[src/rtl/hub75_pkg.sv]
// Shared definitions for the HUB75 row capture block.
// Holds the sub-pixel bit positions inside the 6-bit panel_rgb bus,
// the default geometry and the capture FSM state encoding.
package hub75_pkg;

  // Bit positions of each sub-pixel on panel_rgb = {b1,g1,r1,b0,g0,r0}.
  localparam int R0 = 0;
  localparam int G0 = 1;
  localparam int B0 = 2;
  localparam int R1 = 3;
  localparam int G1 = 4;
  localparam int B1 = 5;

  localparam int RGB_W = 6;

  // Default geometry: one 64-pixel chain, 16 scan rows.
  localparam int DEF_COLS      = 64;
  localparam int DEF_ROW_WIDTH = 4;

  typedef enum logic [1:0] {
    ST_IDLE    = 2'd0,  // waiting for a row latch
    ST_WAIT_OE = 2'd1,  // row latched, waiting for output enable
    ST_MEASURE = 2'd2,  // timing the OE high pulse
    ST_DUMP    = 2'd3   // streaming the row record
  } state_e;

endpackage

[src/rtl/hub75_input_sync.sv]
// Synchronizer and edge detector for the asynchronous HUB75 panel inputs.
// Every input goes through SYNC_STAGES flops (SYNC_STAGES must be >= 2).
// Edges are formed from the last stage against a one-cycle delayed copy and
// registered once more; the data bus is registered in the same flop so each
// edge pulse is accompanied by the data that was present when it occurred.
//
// Ports:
//   clk_i, rst_ni         system clock, async active-low reset
//   pclk_i, latch_i, oe_i raw panel strobes
//   data_i                raw panel data (row address + rgb)
//   pclk_rise_o           one-cycle pulse on a pixel clock rise
//   latch_rise_o          one-cycle pulse on a latch rise
//   oe_rise_o, oe_fall_o  one-cycle pulses on output-enable edges
//   oe_level_o            synchronized OE level, aligned with the edge pulses
//   data_o                synchronized data, aligned with the edge pulses
module hub75_input_sync #(
  parameter int SYNC_STAGES = 2,
  parameter int DATA_W      = 10
) (
  input  logic              clk_i,
  input  logic              rst_ni,
  input  logic              pclk_i,
  input  logic              latch_i,
  input  logic              oe_i,
  input  logic [DATA_W-1:0] data_i,
  output logic              pclk_rise_o,
  output logic              latch_rise_o,
  output logic              oe_rise_o,
  output logic              oe_fall_o,
  output logic              oe_level_o,
  output logic [DATA_W-1:0] data_o
);

  localparam int W = DATA_W + 3;

  // Packed as {pclk, latch, oe, data}.
  logic [W-1:0]      stage_q [SYNC_STAGES];
  logic [W-1:0]      last;
  logic              pclk_prev_q, latch_prev_q, oe_prev_q;
  logic              pclk_rise_q, latch_rise_q, oe_rise_q, oe_fall_q, oe_level_q;
  logic [DATA_W-1:0] data_q;

  assign last = stage_q[SYNC_STAGES-1];

  always_ff @(posedge clk_i or negedge rst_ni) begin
    if (!rst_ni) begin
      for (int i = 0; i < SYNC_STAGES; i++) stage_q[i] <= '0;
      pclk_prev_q  <= 1'b0;
      latch_prev_q <= 1'b0;
      oe_prev_q    <= 1'b0;
      pclk_rise_q  <= 1'b0;
      latch_rise_q <= 1'b0;
      oe_rise_q    <= 1'b0;
      oe_fall_q    <= 1'b0;
      oe_level_q   <= 1'b0;
      data_q       <= '0;
    end else begin
      // NOTE: every register here uses <= so all stages read their
      // pre-edge values; blocking assignments would collapse the chain.
      stage_q[0] <= {pclk_i, latch_i, oe_i, data_i};
      for (int i = 1; i < SYNC_STAGES; i++) stage_q[i] <= stage_q[i-1];
      pclk_prev_q  <= last[W-1];
      latch_prev_q <= last[W-2];
      oe_prev_q    <= last[W-3];
      pclk_rise_q  <= last[W-1] & ~pclk_prev_q;
      latch_rise_q <= last[W-2] & ~latch_prev_q;
      oe_rise_q    <= last[W-3] & ~oe_prev_q;
      oe_fall_q    <= ~last[W-3] & oe_prev_q;
      oe_level_q   <= last[W-3];
      data_q       <= last[DATA_W-1:0];
    end
  end

  assign pclk_rise_o  = pclk_rise_q;
  assign latch_rise_o = latch_rise_q;
  assign oe_rise_o    = oe_rise_q;
  assign oe_fall_o    = oe_fall_q;
  assign oe_level_o   = oe_level_q;
  assign data_o       = data_q;

endmodule

[src/rtl/hub75_row_capture.sv]
// HUB75 panel receiver: rebuilds each latched row of 6-bit pixels, measures
// the output-enable pulse width in clk_in cycles and streams one record per
// row (COLS beats, column COLS-1 first) over a valid/ready port.
//
// Ports:
//   clk_in, reset        system clock (>= 4x pixel clock), async active-low reset
//   panel_clk/rgb/latch/oe/row   raw HUB75 inputs
//   out_valid/ready/col/rgb/last stream beat handshake and payload
//   out_row, out_oe_cycles       record header, stable for the whole record
//   pix_count                    pixel clocks seen before the last accepted latch
//   err_overrun, err_length      sticky error flags
module hub75_row_capture
  import hub75_pkg::*;
#(
  parameter int COLS         = DEF_COLS,
  parameter int ROW_WIDTH    = DEF_ROW_WIDTH,
  parameter int OE_CNT_WIDTH = 10,
  parameter int SYNC_STAGES  = 2
) (
  input  logic                    clk_in,
  input  logic                    reset,
  input  logic                    panel_clk,
  input  logic [RGB_W-1:0]        panel_rgb,
  input  logic                    panel_latch,
  input  logic                    panel_oe,
  input  logic [ROW_WIDTH-1:0]    panel_row,
  output logic                    out_valid,
  input  logic                    out_ready,
  output logic [$clog2(COLS)-1:0] out_col,
  output logic [RGB_W-1:0]        out_rgb,
  output logic                    out_last,
  output logic [ROW_WIDTH-1:0]    out_row,
  output logic [OE_CNT_WIDTH-1:0] out_oe_cycles,
  output logic [$clog2(COLS):0]   pix_count,
  output logic                    err_overrun,
  output logic                    err_length
);

  localparam int COL_W = $clog2(COLS);
  localparam int PC_W  = COL_W + 1;
  localparam logic [PC_W-1:0] PIX_FULL = PC_W'(COLS);
  localparam logic [PC_W-1:0] PIX_MAX  = PC_W'(COLS + 1);

  logic                    pclk_rise, latch_rise, oe_rise, oe_fall, oe_level;
  logic [ROW_WIDTH+RGB_W-1:0] sync_data;
  logic [RGB_W-1:0]        rgb_s;
  logic [ROW_WIDTH-1:0]    row_s;

  hub75_input_sync #(
    .SYNC_STAGES(SYNC_STAGES),
    .DATA_W     (ROW_WIDTH + RGB_W)
  ) u_sync (
    .clk_i       (clk_in),
    .rst_ni      (reset),
    .pclk_i      (panel_clk),
    .latch_i     (panel_latch),
    .oe_i        (panel_oe),
    .data_i      ({panel_row, panel_rgb}),
    .pclk_rise_o (pclk_rise),
    .latch_rise_o(latch_rise),
    .oe_rise_o   (oe_rise),
    .oe_fall_o   (oe_fall),
    .oe_level_o  (oe_level),
    .data_o      (sync_data)
  );

  assign rgb_s = {sync_data[B1], sync_data[G1], sync_data[R1],
                  sync_data[B0], sync_data[G0], sync_data[R0]};
  assign row_s = sync_data[RGB_W +: ROW_WIDTH];

  state_e                  state_q, state_d;
  logic [RGB_W-1:0]        shift_q [COLS];
  logic [RGB_W-1:0]        hold_q  [COLS];
  logic [PC_W-1:0]         pix_cnt_q, pix_cnt_d;
  logic [PC_W-1:0]         pix_count_q;
  logic [OE_CNT_WIDTH-1:0] oe_cnt_q, oe_cycles_q;
  logic [ROW_WIDTH-1:0]    row_q;
  logic [COL_W-1:0]        idx_q;
  logic                    err_overrun_q, err_length_q;

  // Pixel count including a pixel clock that lands in the same cycle as the
  // latch, so a simultaneous last pixel is counted in the copied value.
  always_comb begin
    pix_cnt_d = pix_cnt_q;
    if (pclk_rise && pix_cnt_q != PIX_MAX) pix_cnt_d = pix_cnt_q + 1'b1;
  end

  always_comb begin
    // NOTE: default first so every path assigns state_d and no latch is inferred.
    state_d = state_q;
    unique case (state_q)
      ST_IDLE:    if (latch_rise) state_d = ST_WAIT_OE;
      ST_WAIT_OE: if (oe_rise)    state_d = ST_MEASURE;
      ST_MEASURE: if (oe_fall)    state_d = ST_DUMP;
      ST_DUMP:    if (out_ready && idx_q == '0) state_d = ST_IDLE;
      default:    state_d = ST_IDLE;
    endcase
  end

  always_ff @(posedge clk_in or negedge reset) begin
    if (!reset) begin
      state_q <= ST_IDLE;
    end else begin
      state_q <= state_d;
    end
  end

  always_ff @(posedge clk_in or negedge reset) begin
    if (!reset) begin
      // NOTE: the pixel arrays are cleared too, so a reset leaves no stale
      // row to be streamed by a later record.
      for (int i = 0; i < COLS; i++) begin
        shift_q[i] <= '0;
        hold_q[i]  <= '0;
      end
      pix_cnt_q     <= '0;
      pix_count_q   <= '0;
      oe_cnt_q      <= '0;
      oe_cycles_q   <= '0;
      row_q         <= '0;
      idx_q         <= '0;
      err_overrun_q <= 1'b0;
      err_length_q  <= 1'b0;
    end else begin
      // Shift capture runs regardless of state; newest pixel at index 0.
      if (pclk_rise) begin
        shift_q[0] <= rgb_s;
        for (int i = 1; i < COLS; i++) shift_q[i] <= shift_q[i-1];
      end

      if (latch_rise) begin
        pix_cnt_q <= '0;
        if (state_q == ST_IDLE) begin
          pix_count_q <= pix_cnt_d;
          if (pix_cnt_d != PIX_FULL) err_length_q <= 1'b1;
          // Copy the post-shift view so a coincident pixel clock is included.
          hold_q[0] <= pclk_rise ? rgb_s : shift_q[0];
          for (int i = 1; i < COLS; i++)
            hold_q[i] <= pclk_rise ? shift_q[i-1] : shift_q[i];
        end else begin
          // Record in flight: the new row is dropped.
          err_overrun_q <= 1'b1;
        end
      end else begin
        pix_cnt_q <= pix_cnt_d;
      end

      unique case (state_q)
        ST_WAIT_OE: begin
          if (oe_rise) begin
            row_q    <= row_s;
            oe_cnt_q <= OE_CNT_WIDTH'(1);
          end
        end
        ST_MEASURE: begin
          if (oe_fall) begin
            oe_cycles_q <= oe_cnt_q;
            idx_q       <= COL_W'(COLS - 1);
          end else if (oe_level && oe_cnt_q != '1) begin
            oe_cnt_q <= oe_cnt_q + 1'b1;
          end
        end
        ST_DUMP: begin
          if (out_ready && idx_q != '0) idx_q <= idx_q - 1'b1;
        end
        default: ;
      endcase
    end
  end

  // Beat payload is driven straight from registers, so it holds while stalled.
  always_comb begin
    out_valid = 1'b0;
    out_col   = '0;
    out_rgb   = '0;
    out_last  = 1'b0;
    if (state_q == ST_DUMP) begin
      out_valid = 1'b1;
      out_col   = idx_q;
      out_rgb   = hold_q[idx_q];
      out_last  = (idx_q == '0);
    end
  end

  assign out_row       = row_q;
  assign out_oe_cycles = oe_cycles_q;
  assign pix_count     = pix_count_q;
  assign err_overrun   = err_overrun_q;
  assign err_length    = err_length_q;

endmodule

[config.mk]
export PLATFORM = asap7
export DESIGN_NAME = hub75_row_capture
export DESIGN_NICKNAME = d
export VERILOG_FILES = /design/src/rtl/hub75_pkg.sv /design/src/rtl/hub75_input_sync.sv /design/src/rtl/hub75_row_capture.sv
export SDC_FILE = /design/constraint.sdc
export NUM_CORES = 1
export LEC_CHECK = 0
export BUFFER_PORTS_ARGS = -buffer_cell BUFx3_ASAP7_75t_R
export CAP_MARGIN = 10
export CORE_MARGIN = 1
export CORE_UTILIZATION = 55
export CORNER = WC
export CTS_CLUSTER_DIAMETER = 10
export DETAILED_ROUTE_END_ITERATION = 8
export GPL_ROUTABILITY_DRIVEN = 1
export HOLD_SLACK_MARGIN = 15.0
export PLACE_DENSITY = 0.73
export SLEW_MARGIN = 30
export SYNTH_ARGS = -nofsm -noshare
export SYNTH_HDL_FRONTEND = slang
export SYNTH_SLANG_ARGS = --single-unit
[constraint.sdc]
# times in ps, capacitances in fF
create_clock -name clk_in -period 680 [get_ports clk_in]
set_input_delay 136 -clock clk_in [delete_from_list [all_inputs] [get_ports clk_in]]
set_output_delay 136 -clock clk_in [all_outputs]
set_load 5 [all_outputs]
# ---- Yosys cells after proc, flatten, opt, wreduce, memory -nomap -nowiden
# Cells that the tools add are included.
dict set report op_classes {
  add_sub_neg 3
  magnitude_cmp 1
  n_eq_ne 13
  mux 85
  bitwise 10
  n_reduce_logical 17
}
# op count
set op_table {}
lappend op_table {{$mux 6} 70}
lappend op_table {{$bmux 6 s6} 1}
lappend op_table {{$mux 10} 3}
lappend op_table {{$pmux 10 s2} 1}
lappend op_table {{$mux 7} 2}
lappend op_table {{$ne 7x7->1 const B} 2}
lappend op_table {{$pmux 6 s2} 1}
lappend op_table {{$add 10x1->10 const B} 1}
lappend op_table {{$ne 10x10->1 const B} 1}
lappend op_table {{$mux 2} 4}
lappend op_table {{$ne 2x2->1 const B} 4}
lappend op_table {{$pmux 2 s4} 1}
lappend op_table {{$reduce_and 2->1} 4}
lappend op_table {{$reduce_and 4->1} 2}
lappend op_table {{$add 7x1->7 const B} 1}
lappend op_table {{$ge 7x7->1 const B} 1}
lappend op_table {{$not 6->7} 1}
lappend op_table {{$logic_not 6->1} 1}
lappend op_table {{$ne 2x1->1 const B} 3}
lappend op_table {{$reduce_and 3->1} 2}
lappend op_table {{$reduce_bool 6->1} 1}
lappend op_table {{$sub 6x1->6 const B} 1}
lappend op_table {{$not 1->1} 5}
lappend op_table {{$and 1x1->1} 4}
lappend op_table {{other kinds (6)} 12}
dict set report word_totals {
  register_bits 859
  wordCells 276
}

# ---- Longest topological paths before layout
# Gate-level depths: netlist of run 1.
dict set report depth {
  word_depth 5
  ltp_mapped 9
  mapped_depth_nobuf 7
}

# ---- By module
# From an unflattened synthesis of run 1, not the netlist that was laid out.
dict set report hier_totals {
  cells_unflattened 3501
  area_unflattened_um2 565.544
}
# mod n_inst cells_each area_per_inst_um2 seq_area_each_um2
set modules_own_cells {}
lappend modules_own_cells {hub75_row_capture 1 3412 546.677 309.329}
lappend modules_own_cells {hub75_input_sync 1 89 18.867 16.300}

# ---- Worst setup path after synthesis of run 1
# Ideal clock, no wire load.
dict set report synth_path {
  path_kind {reg2out}
  start {register idx_q[0]}
  end {output out_rgb[0]}
  arrival_time_ps 478.4
  t_required_ps 544.0
  slack_ps 65.6
  stages_incl_launch_ff 10
  path_buffers 3
  path_cell_list {DFFASRHQNx1 > BUFx2 > BUFx2 > BUFx2 > NAND2x1 > OA211x2 > OR3x1 > AO21x1 > AO21x1 > AO222x2}
}
dict set report synth_via {
  elab_chain_len 5
}
# element line_no
set synth_rtl {}
lappend synth_rtl {{start, declared} hub75_row_capture.sv:78} ;# logic [COL_W-1:0] idx_q;
lappend synth_rtl {{start signal, assigned} hub75_row_capture.sv:158} ;# idx_q <= COL_W'(COLS - 1);
lappend synth_rtl {{start signal, assigned} hub75_row_capture.sv:164} ;# if (out_ready && idx_q != '0) idx_q <= idx_q - 1'b1;
lappend synth_rtl {{$not 6->7 (implied by the code)} hub75_row_capture.sv:180} ;# out_rgb = hold_q[idx_q];
lappend synth_rtl {{$bmux 6 s6} hub75_row_capture.sv:180}
lappend synth_rtl {{$mux 6 (implied by the code) (2 in a row)} hub75_row_capture.sv:180}
lappend synth_rtl {{$mux 6} hub75_row_capture.sv:177} ;# if (state_q == ST_DUMP) begin
lappend synth_rtl {{end, declared} hub75_row_capture.sv:30} ;# output logic [RGB_W-1:0] out_rgb,
# No other way between the ends. The select of a mux whose other input is x is not followed.

# ---- Final worst setup path of run 1
dict set report layout_path {
  start {register idx_q[0]}
  end {output out_rgb[5]}
}
# The elaborated chain is that of the path after synthesis.

==> results.toml, run 1 <==
[logic_synthesis]
yosys_most_used_dff = "DFFASRHQNx1"
yosysWarnings = 1
syn_area_per_cell_sq_um = 0.1490
synth-seq-area-share_pct = 56.48
synthArstFlopShare_pct = 100.0
ys_ff_latch = 859
syn_area_sq_um = 576.5
syn_inst = 3870
ys_types = 33

[placement]
hpwl_microns = 6993
portBuffers = 52
dp_cells = 4994
routabilityCongestion = 0.5618
pre_cts_slack_ps = 36.55
placed_area_sq_um = 625.4

[floorplanning]
rows = 119
core_sq_um = 1039
ioPinCount = 53
initial_core_util_pct = 55.47
die_h_microns = 34.38
die_area_sq_um = 1182
fp.dieW_microns = 34.38

[min_path]
min_path_cells = 3
holdCritStartpoint = "panel_rgb[4]"
hold_path_end = "u_sync.stage_q[17]"
hp-class = "input port to register"

[detailed_routing]
wl_m3_microns = 5073
drc_errors = 0
wirelength_microns = 10310
firstDrtPassIters = 4
viasPerCell = 6.917
wl_per_cell_microns = 2.008
ant_nets = 0
num_vias = 35530
drt-initial-drc-count = 1192
wl_m4_microns = 1011
wl_m2_microns = 4069

[grt]
grt_usage_pct = 10.43
grt_max_degree = 81
overflow = 0
grt_first_pass_wirelength_microns = 16470
grt_pass1_vias = 31500

[sta]
fmax_ghz = 1.266
relSlewSlack_pct = 29.29
hold_viol = 0
worst_slew_pin_slew_ps = 226.3
slew_violations = 0
min_period_ps = 790.1
fin_crit_sh_pct = 116.2
grt_setup_unrepaired = "true"
setup_viol = 6
final.setup.worst_slack_ps = -110.1
clock_skew_ps = 17.29
hold_ws_ps = 34.47

[final_layout]
insertedDiodeCount = 0
final_nets = 4814
fin_area_sq_um = 656.5
syn2layout_area_growth_pct = 13.88
fin_util_pct = 63.17
stdcell_count = 5137
mostFrequentLayoutCells = "DFFASRHQNx1 (859), TIEHIx1 (859), AO21x1 (552)"
drive_gt1_share_pct = 21.97

[worst_setup_path]
r2r_cells = 6
reg2reg_from = "state_q[1]"
critPathLaunchType = "register"
rrSetupSlack_ps = 108
r2r_end = "hold_q[307]"
worst_ep_required_time_ps = 544
arrival_ps = 654
worst-setup-path-type = "register to primary output"
cp_max_fo = 6
cp-end-kind = "primary output"

[clock_network]
ctsHtreeMaxLevel = 2
cts_tree = "built"
cts_inserted_buffers = 50
cts_sinks = 859
path_clk_slew_ps = 25
clock_path_buffers = 3
cts_root_buf = "BUFx8"
clkLatencyLatePin_ps = 152

[pwr]
p_per_area_nw_per_um2 = 4750
ir_drop_mv = 3.970
p_leak_nw = 6487

[outcome]
violations = "negative setup slack"
outcome = "finished, violations left"

[run]
maxCapViolCount = 0
-- critical path, cell delays in order, from the launching register on --
cell         delay (ps)
DFFASRHQNx1         100
BUFx6f               48
BUFx12f              38
BUFx12f              29
OA211x2              48
OR3x1                47
AND3x2               33
OR3x1                49
AO222x2              70
BUFx6f               35
-- cell usage after synthesis, drive strengths merged (18+ instances only) --
library cell / instances / area [sq um]
AND2: 217 / 19.07
AO22: 21 / 2.756
AO32: 24 / 2.799
INV: 513 / 22.44
DFFASRHQN: 859 / 325.6
OA211: 33 / 3.849
OA21: 403 / 41.13
NOR2: 349 / 30.53
OR3: 39 / 3.412
AO21: 552 / 48.29
BUF: 254 / 18.59
AND3: 18 / 1.575
NAND2: 457 / 39.98
OR2: 25 / 2.216
AO221: 36 / 5.249
OAI21: 21 / 2.449
-- final cells by class --
cell class	count	area (sq um)
fillers	5442	382.7
well taps	298	8.690
clock inverters	19	2.449
clock buffers	74	19.95
tie cells	859	37.57
flip-flops and latches	859	325.6
inverters	513	22.56
repair buffers	272	29.39
multi-input cells	2243	210.3
-- report_power, final --
group	total [mW]	internal, mW	leakage, nW	switching (mW)
logic	1.08	0.534	4050	0.540
clock network	0.909	0.495	459	0.413
registers	1.13	1.04	1980	0.0860
total	3.12	2.07	6490	1.04
-- cell families after synthesis --
group,share of synthesized area (%)
and+or+nand+nor,17.01
xor gates and xnor gates,0.1113
AOI/OAI and AO/OA,19.27
other,0.007587
DFF,56.48
buffers and inverters,7.117
-- flip-flops by register name, summed over array words and instances, names as in the netlist, 7 cells and up --
name and cells:
u_sync.last 13, out_oe_cycles 10, u_sync.data_o 10, pix_count 7, u_sync.stage_q 13, pix_cnt_q 7
oe_cnt_q 10, hold_q 384, shift_q 384
-- worst max path at each step --
| stage | startpoint | end | slack [ps] | depth (start not counted) |
|---|---|---|---|---|
| final | idx_q[0] | out_rgb[5] | -110 | 9 |
| after global routing | idx_q[0] | out_rgb[5] | -129 | 9 |
| after CTS | idx_q[0] | out_rgb[5] | -115 | 9 |
| after detailed placement | idx_q[2] | out_rgb[3] | 37 | 9 |
| after global placement | idx_q[2] | out_rgb[3] | 36 | 9 |
| after floorplan | idx_q[0] | out_rgb[0] | 66 | 9 |
-- per-stage QoR --
step                      power (mW)  setup TNS [ps]
final                          3.118          -615.2
after global routing           3.224          -747.6
after floorplan                1.964               0
after detailed placement       2.175               0
after global placement         2.168               0
after CTS                      3.120          -653.5
-- repair_timing --
action / CTS / global route
setup buffers: 9 / 0
setup endpoints to repair: 7 / 7
pin swaps: 7 / 5
gates resized for setup: 47 / 11
hold endpoints to repair: 57 / 0
cloned: 1 / 0
hold buffers: 29 / 0
-- layer usage --
| layer | GRT usage (%) | vias to the layer above | share of wire, % |
|---|---|---|---|
| M7 | 0 | - | 0 |
| M3 | 20.67 | 1879 | 49 |
| M6 | 0 | 0 | 0 |
| M2 | 27.82 | 20230 | 39 |
| M1 | - | 13290 | - |
| M4 | 1.707 | 133 | 9.8 |
| M5 | 1.445 | 0 | 1.5 |
Power figures use the tool's default switching activity.
==> run 2, diff against run 1 <==
--- a/constraint.sdc
+++ b/constraint.sdc
@@ -4,2 +4,2 @@
 set_output_delay 136 -clock clk_in [all_outputs]
-set_load 5 [all_outputs]
+set_load 0.5 [all_outputs]
==> run 2 against run 1 <==
  * The run still ends with negative setup slack unresolved
  * Final cell count decreased by 0.64%
  * Highest routed layer unchanged
  * Global-route usage about the same
  * First-iteration DRC count decreased by 13%
  * Critical path type unchanged
  * Wire length is 0.35% higher
  * Via count is 0.55% higher
  * Worst setup slack lost 0.22 ps
  * Hold slack worse by 6.3 ps
==> results.toml, run 2 (synthesis results as in run 1) <==
[outcome]
outcome = "finished, violations left"
violations = "negative setup slack"

[clock_network]
cts_inserted_buffers = 49
cts_root_buf = "BUFx8"
cts_sinks = 859
clock_path_buffers = 3
cts_tree = "built"
path_clk_slew_ps = 24
clkLatencyLatePin_ps = 153
ctsHtreeMaxLevel = 2

[worst_setup_path]
path_common_cell = "BUFx6f"
cp-startpoint = "idx_q[0]"
arrival_ps = 654
r2r_cells = 6
r2r_end = "oe_cnt_q[1]"
reg2reg_from = "oe_cnt_q[0]"
critPathLaunchType = "register"
worst-setup-path-type = "register to primary output"
rrSetupSlack_ps = 125
cp_slowest_cell = "DFFASRHQNx1"
crit_chain = "BUFx6f > BUFx12f > BUFx6f > AND2x2 > AO21x1 > AO32x1 > OR3x1 > OAI21x1 > AO221x1 > BUFx3"
slowest_delay_ps = 102
worst_ep_required_time_ps = 544
cp_max_fo = 13
worstSetupEndpoint = "out_rgb[2]"
cp-end-kind = "primary output"

[final_layout]
drive_gt1_share_pct = 21.47
syn2layout_area_growth_pct = 13.21
final_nets = 4781
n_fill_cell = 5285
insertedDiodeCount = 0
reg_top3 = "hold_q (384), shift_q (384)"
mostFrequentLayoutCells = "DFFASRHQNx1 (859), TIEHIx1 (859), AO21x1 (552)"
fin_area_sq_um = 652.7
stdcell_count = 5104
fin_util_pct = 62.80

[sta]
relSlewSlack_pct = 35.52
hold_viol = 0
slew_violations = 0
setup_viol = 6
final.setup.worst_slack_ps = -110.3
worst_slew_pin_slew_ps = 206.3
clock_skew_ps = 17.94
min_period_ps = 790.3
fin_crit_sh_pct = 116.2
fmax_ghz = 1.265
grt_setup_unrepaired = "true"

[placement]
placed_area_sq_um = 623.0
dp_cells = 4965
hpwl_microns = 6826
routabilityCongestion = 0.5611
portBuffers = 52

[detailed_routing]
drc_errors = 0
drt-initial-drc-count = 1041
wirelength_microns = 10350
ant_nets = 0
firstDrtPassIters = 5
wl_per_cell_microns = 2.028
viasPerCell = 7.000
num_vias = 35730

[floorplanning]
rows = 119
ioPinCount = 53
die_area_sq_um = 1182
initial_core_util_pct = 55.47
die_h_microns = 34.38
core_sq_um = 1039
fp.dieW_microns = 34.38

[min_path]
hp-class = "input port to register"

[grt]
overflow = 0
grt_usage_pct = 10.38
grt_max_degree = 87
grt_first_pass_wirelength_microns = 16340
grt_pass1_vias = 31030

[pwr]
ir_drop_mv = 3.033
power_mw = 3.044
p_leak_nw = 6406
p_per_area_nw_per_um2 = 4663

[run]
maxCapViolCount = 0
## run 2: cell count changes in the layout (fill, tap and decap cells not counted), sizes merged
cell,delta
INV,-1
BUF,-32
## run 2: worst min path at each step
stage                                  start                to  slack (ps)  depth (start not counted)
after floorplan               u_sync.last[0]  u_sync.data_o[0]          67                          1
after global placement    u_sync.stage_q[17]    u_sync.last[4]          68                          1
after detailed placement  u_sync.stage_q[13]    u_sync.last[0]          68                          1
after CTS                              reset       hold_q[345]          15                          2
after global routing               out_ready        state_q[1]          16                          3
final                              out_ready        state_q[1]          28                          3
## run 2: where the power goes
part | internal, mW | switching [mW]
Clock | 0.467 | 0.412
Combinational | 0.519 | 0.510
Sequential | 1.04 | 0.0857
Total | 2.03 | 1.01
## run 2: through the flow
step           setup WS (ps)  setup TNS (ps)  hold WS (ps)
6_report              -110.3          -624.1         28.21
5_1_grt               -135.6          -778.3         15.93
4_1_cts               -115.6          -657.3         15.40
3_5_place_dp           26.33               0         68.21
3_3_place_gp           26.29               0         67.95
2_1_floorplan          84.77               0         67.23
## run 2: routing by layer
layer	share of wire, %	routed length [microns]	GRT usage, %	up-vias
M1	-	-	-	13230
M2	39	4053	27.61	20390
M3	49	5070	20.57	1982
M4	10	1083	2.000	126
M5	1.4	142	1.214	0
M6	0	0	0	0
M7	0	0	0	-
## run 2: cell type report
class	instances	area, sq um	area share [%]
Tap cell	298	8.690	1.331
Clock buffer	74	18.94	2.902
Multi-Input combinational cell	2243	210.7	32.28
Inverter	513	22.61	3.465
Timing Repair Buffer	240	26.10	3.999
Sequential cell	859	325.6	49.89
Clock inverter	18	2.406	0.3686
Tie cell	859	37.57	5.757
## run 2: repair_timing
item                                    CTS  global route
pin swaps                                 6             2
setup buffers                             5             0
cloned                                    3             2
hold buffers                             28             1
resized for setup                        53            17
endpoints found under the setup margin    7             7
endpoints found under the hold margin    61             6
## run 2: critical path, delay by kind of cell (launching register included)
kind	cells	cell delay (ps)
AO/OA/AOI/OAI	4	148
AND/OR/NAND/NOR	2	82
flip-flops	1	102
buffers and inverters	4	160
==> run 3, diff against run 2 <==
Settings changed: CELL_PAD_IN_SITES_DETAIL_PLACEMENT set to 0, CELL_PAD_IN_SITES_GLOBAL_PLACEMENT set to 1, CORE_UTILIZATION 55 to 52, PLACE_DENSITY 0.73 to not set, PLACE_DENSITY_LB_ADDON set to 0.1.
==> run 3 against run 2 <==
  * Critical path type unchanged
  * Combinational power up 6%
  * Final area rose by 0.87%
  * Global-route usage is essentially flat
  * Wire length is 4.9% higher
  * Hold slack better by 6.3 ps
  * Largest power group unchanged
  * The run still ends with negative setup slack unresolved
  * Largest cell class unchanged
  * Sequential cell count did not move
==> results.toml, run 3 (synthesis results as in run 1) <==
[sta]
worst_slew_pin_slew_ps = 215.6
slew_violations = 0
hold_viol = 0
fmax_ghz = 1.266
clock_skew_ps = 19.24
relSlewSlack_pct = 32.63
final.setup.worst_slack_ps = -109.8
grt_setup_unrepaired = "true"
fin_crit_sh_pct = 116.2
hold_ws_ps = 34.55
min_period_ps = 789.8
setup_viol = 6

[pwr]
p_leak_nw = 6529
p_per_area_nw_per_um2 = 4770
ir_drop_mv = 2.694

[floorplanning]
rows = 123
ioPinCount = 53
die_area_sq_um = 1246
fp.dieW_microns = 35.30
initial_core_util_pct = 52.19
core_sq_um = 1105
die_h_microns = 35.30

[final_layout]
final_nets = 4820
mostFrequentLayoutCells = "DFFASRHQNx1 (859), TIEHIx1 (859), AO21x1 (552)"
fin_area_sq_um = 658.3
insertedDiodeCount = 0
syn2layout_area_growth_pct = 14.19
drive_gt1_share_pct = 22.06
n_fill_cell = 5997
reg_top3 = "hold_q (384), shift_q (384)"

[placement]
portBuffers = 52
routabilityCongestion = 0.5572
hpwl_microns = 6942
placed_area_sq_um = 625.3

[worst_setup_path]
r2r_cells = 6
reg2reg_from = "state_q[1]"
critPathLaunchType = "register"
cp_max_fo = 9
r2r_end = "hold_q[101]"
arrival_ps = 654
rrSetupSlack_ps = 96
cp-end-kind = "primary output"
worst_ep_required_time_ps = 544
worst-setup-path-type = "register to primary output"

[detailed_routing]
wl_per_cell_microns = 2.108
ant_nets = 0
wirelength_microns = 10860
viasPerCell = 6.922
drc_errors = 0
num_vias = 35650
drt-initial-drc-count = 1051
firstDrtPassIters = 6

[outcome]
violations = "negative setup slack"
outcome = "finished, violations left"

[run]
maxCapViolCount = 0

[clock_network]
path_clk_slew_ps = 24
clkLatencyLatePin_ps = 155
cts_inserted_buffers = 50
ctsHtreeMaxLevel = 2
cts_root_buf = "BUFx8"
cts_tree = "built"
clock_path_buffers = 3
cts_sinks = 859

[grt]
grt_pass1_vias = 31180
overflow = 0
grt_usage_pct = 10.38
grt_max_degree = 87
grt_first_pass_wirelength_microns = 16850

[min_path]
hp-class = "input port to register"
holdCritStartpoint = "panel_clk"
min_path_cells = 3
hold_path_end = "u_sync.stage_q[25]"
-- run 3: cell count changes in the layout (fill, tap and decap cells not counted), moves of 4 or more --
| cell | change |
|---|---|
| BUFx5 | -9 |
| AND2x4 | -6 |
| BUFx10 | +4 |
| BUFx6f | +16 |
| BUFx3 | +5 |
| AND2x2 | +6 |
| BUFx2 | +17 |
| BUFx12 | -4 |
| BUFx8 | +6 |
| BUFx12f | +8 |
-- run 3: layout make-up --
| class | count | area [sq um] | share of cell area (%) |
|---|---|---|---|
| Sequential cell | 859 | 325.6 | 49.46 |
| Clock buffer | 81 | 20.98 | 3.187 |
| Timing Repair inverter | 2 | 0.2624 | 0.03986 |
| Tap cell | 308 | 8.981 | 1.364 |
| Multi-Input combinational cell | 2243 | 210.3 | 31.95 |
| Tie cell | 859 | 37.57 | 5.707 |
| Timing Repair Buffer | 276 | 30.24 | 4.593 |
| Clock inverter | 9 | 1.487 | 0.2259 |
| Inverter | 513 | 22.85 | 3.470 |
-- run 3: what timing repair did --
| action | in CTS | in global routing |
|---|---|---|
| hold endpoints to repair | 57 | 0 |
| cloned | 6 | 13 |
| setup endpoints to repair | 7 | 7 |
| pin swaps | 5 | 10 |
| gates resized for setup | 69 | 27 |
| hold buffers | 29 | 0 |
| setup buffers | 6 | 3 |
-- run 3: per-stage QoR --
| step | setup WS [ps] | std cells | util, % | power (mW) | TNS, ps |
|---|---|---|---|---|---|
| floorplan | 84.77 | 4728 | - | 1.928 | 0 |
| global placement | 13.38 | 4997 | 56.58 | 2.147 | 0 |
| detailed placement | 11.17 | 4999 | 56.60 | 2.152 | 0 |
| CTS | -118.1 | 5130 | 59.22 | 3.122 | -697.0 |
| global route | -132.6 | 5150 | 59.59 | 3.253 | -787.7 |
| finish | -109.8 | 5150 | 59.59 | 3.140 | -621.6 |
-- run 3: per-layer routing --
metal,up-vias,wire length (microns),track usage (%)
M7,-,0,0
M6,0,0,0
M3,1595,5255,20.57
M5,0,159,1.445
M2,20640,4473,27.40
M1,13300,-,-
M4,108,968,1.921
-- run 3: power by group --
part	leakage, nW	switching, mW	internal, mW
clock network	463	0.405	0.511
logic	4080	0.540	0.550
registers	1980	0.0838	1.04
-- run 3: worst max-delay path by stage --
stage / slack [ps] / start / end
6_report: -110 / idx_q[0] / out_rgb[3]
5_1_grt: -133 / idx_q[0] / out_rgb[3]
4_1_cts: -118 / idx_q[0] / out_rgb[5]
3_5_place_dp: 11 / idx_q[0] / out_rgb[5]
3_3_place_gp: 13 / idx_q[0] / out_rgb[5]
2_1_floorplan: 85 / idx_q[0] / out_rgb[0]
-- run 3: worst max-delay path, stage by stage, from the launching register on --
cell and delay, ps:
DFFASRHQNx1 87, BUFx6f 42, BUFx12f 44, BUFx12f 35, NAND2x1 12, OA211x2 54
OR3x1 48, AO21x1 34, AO21x1 32, AO222x2 71, BUFx3 34
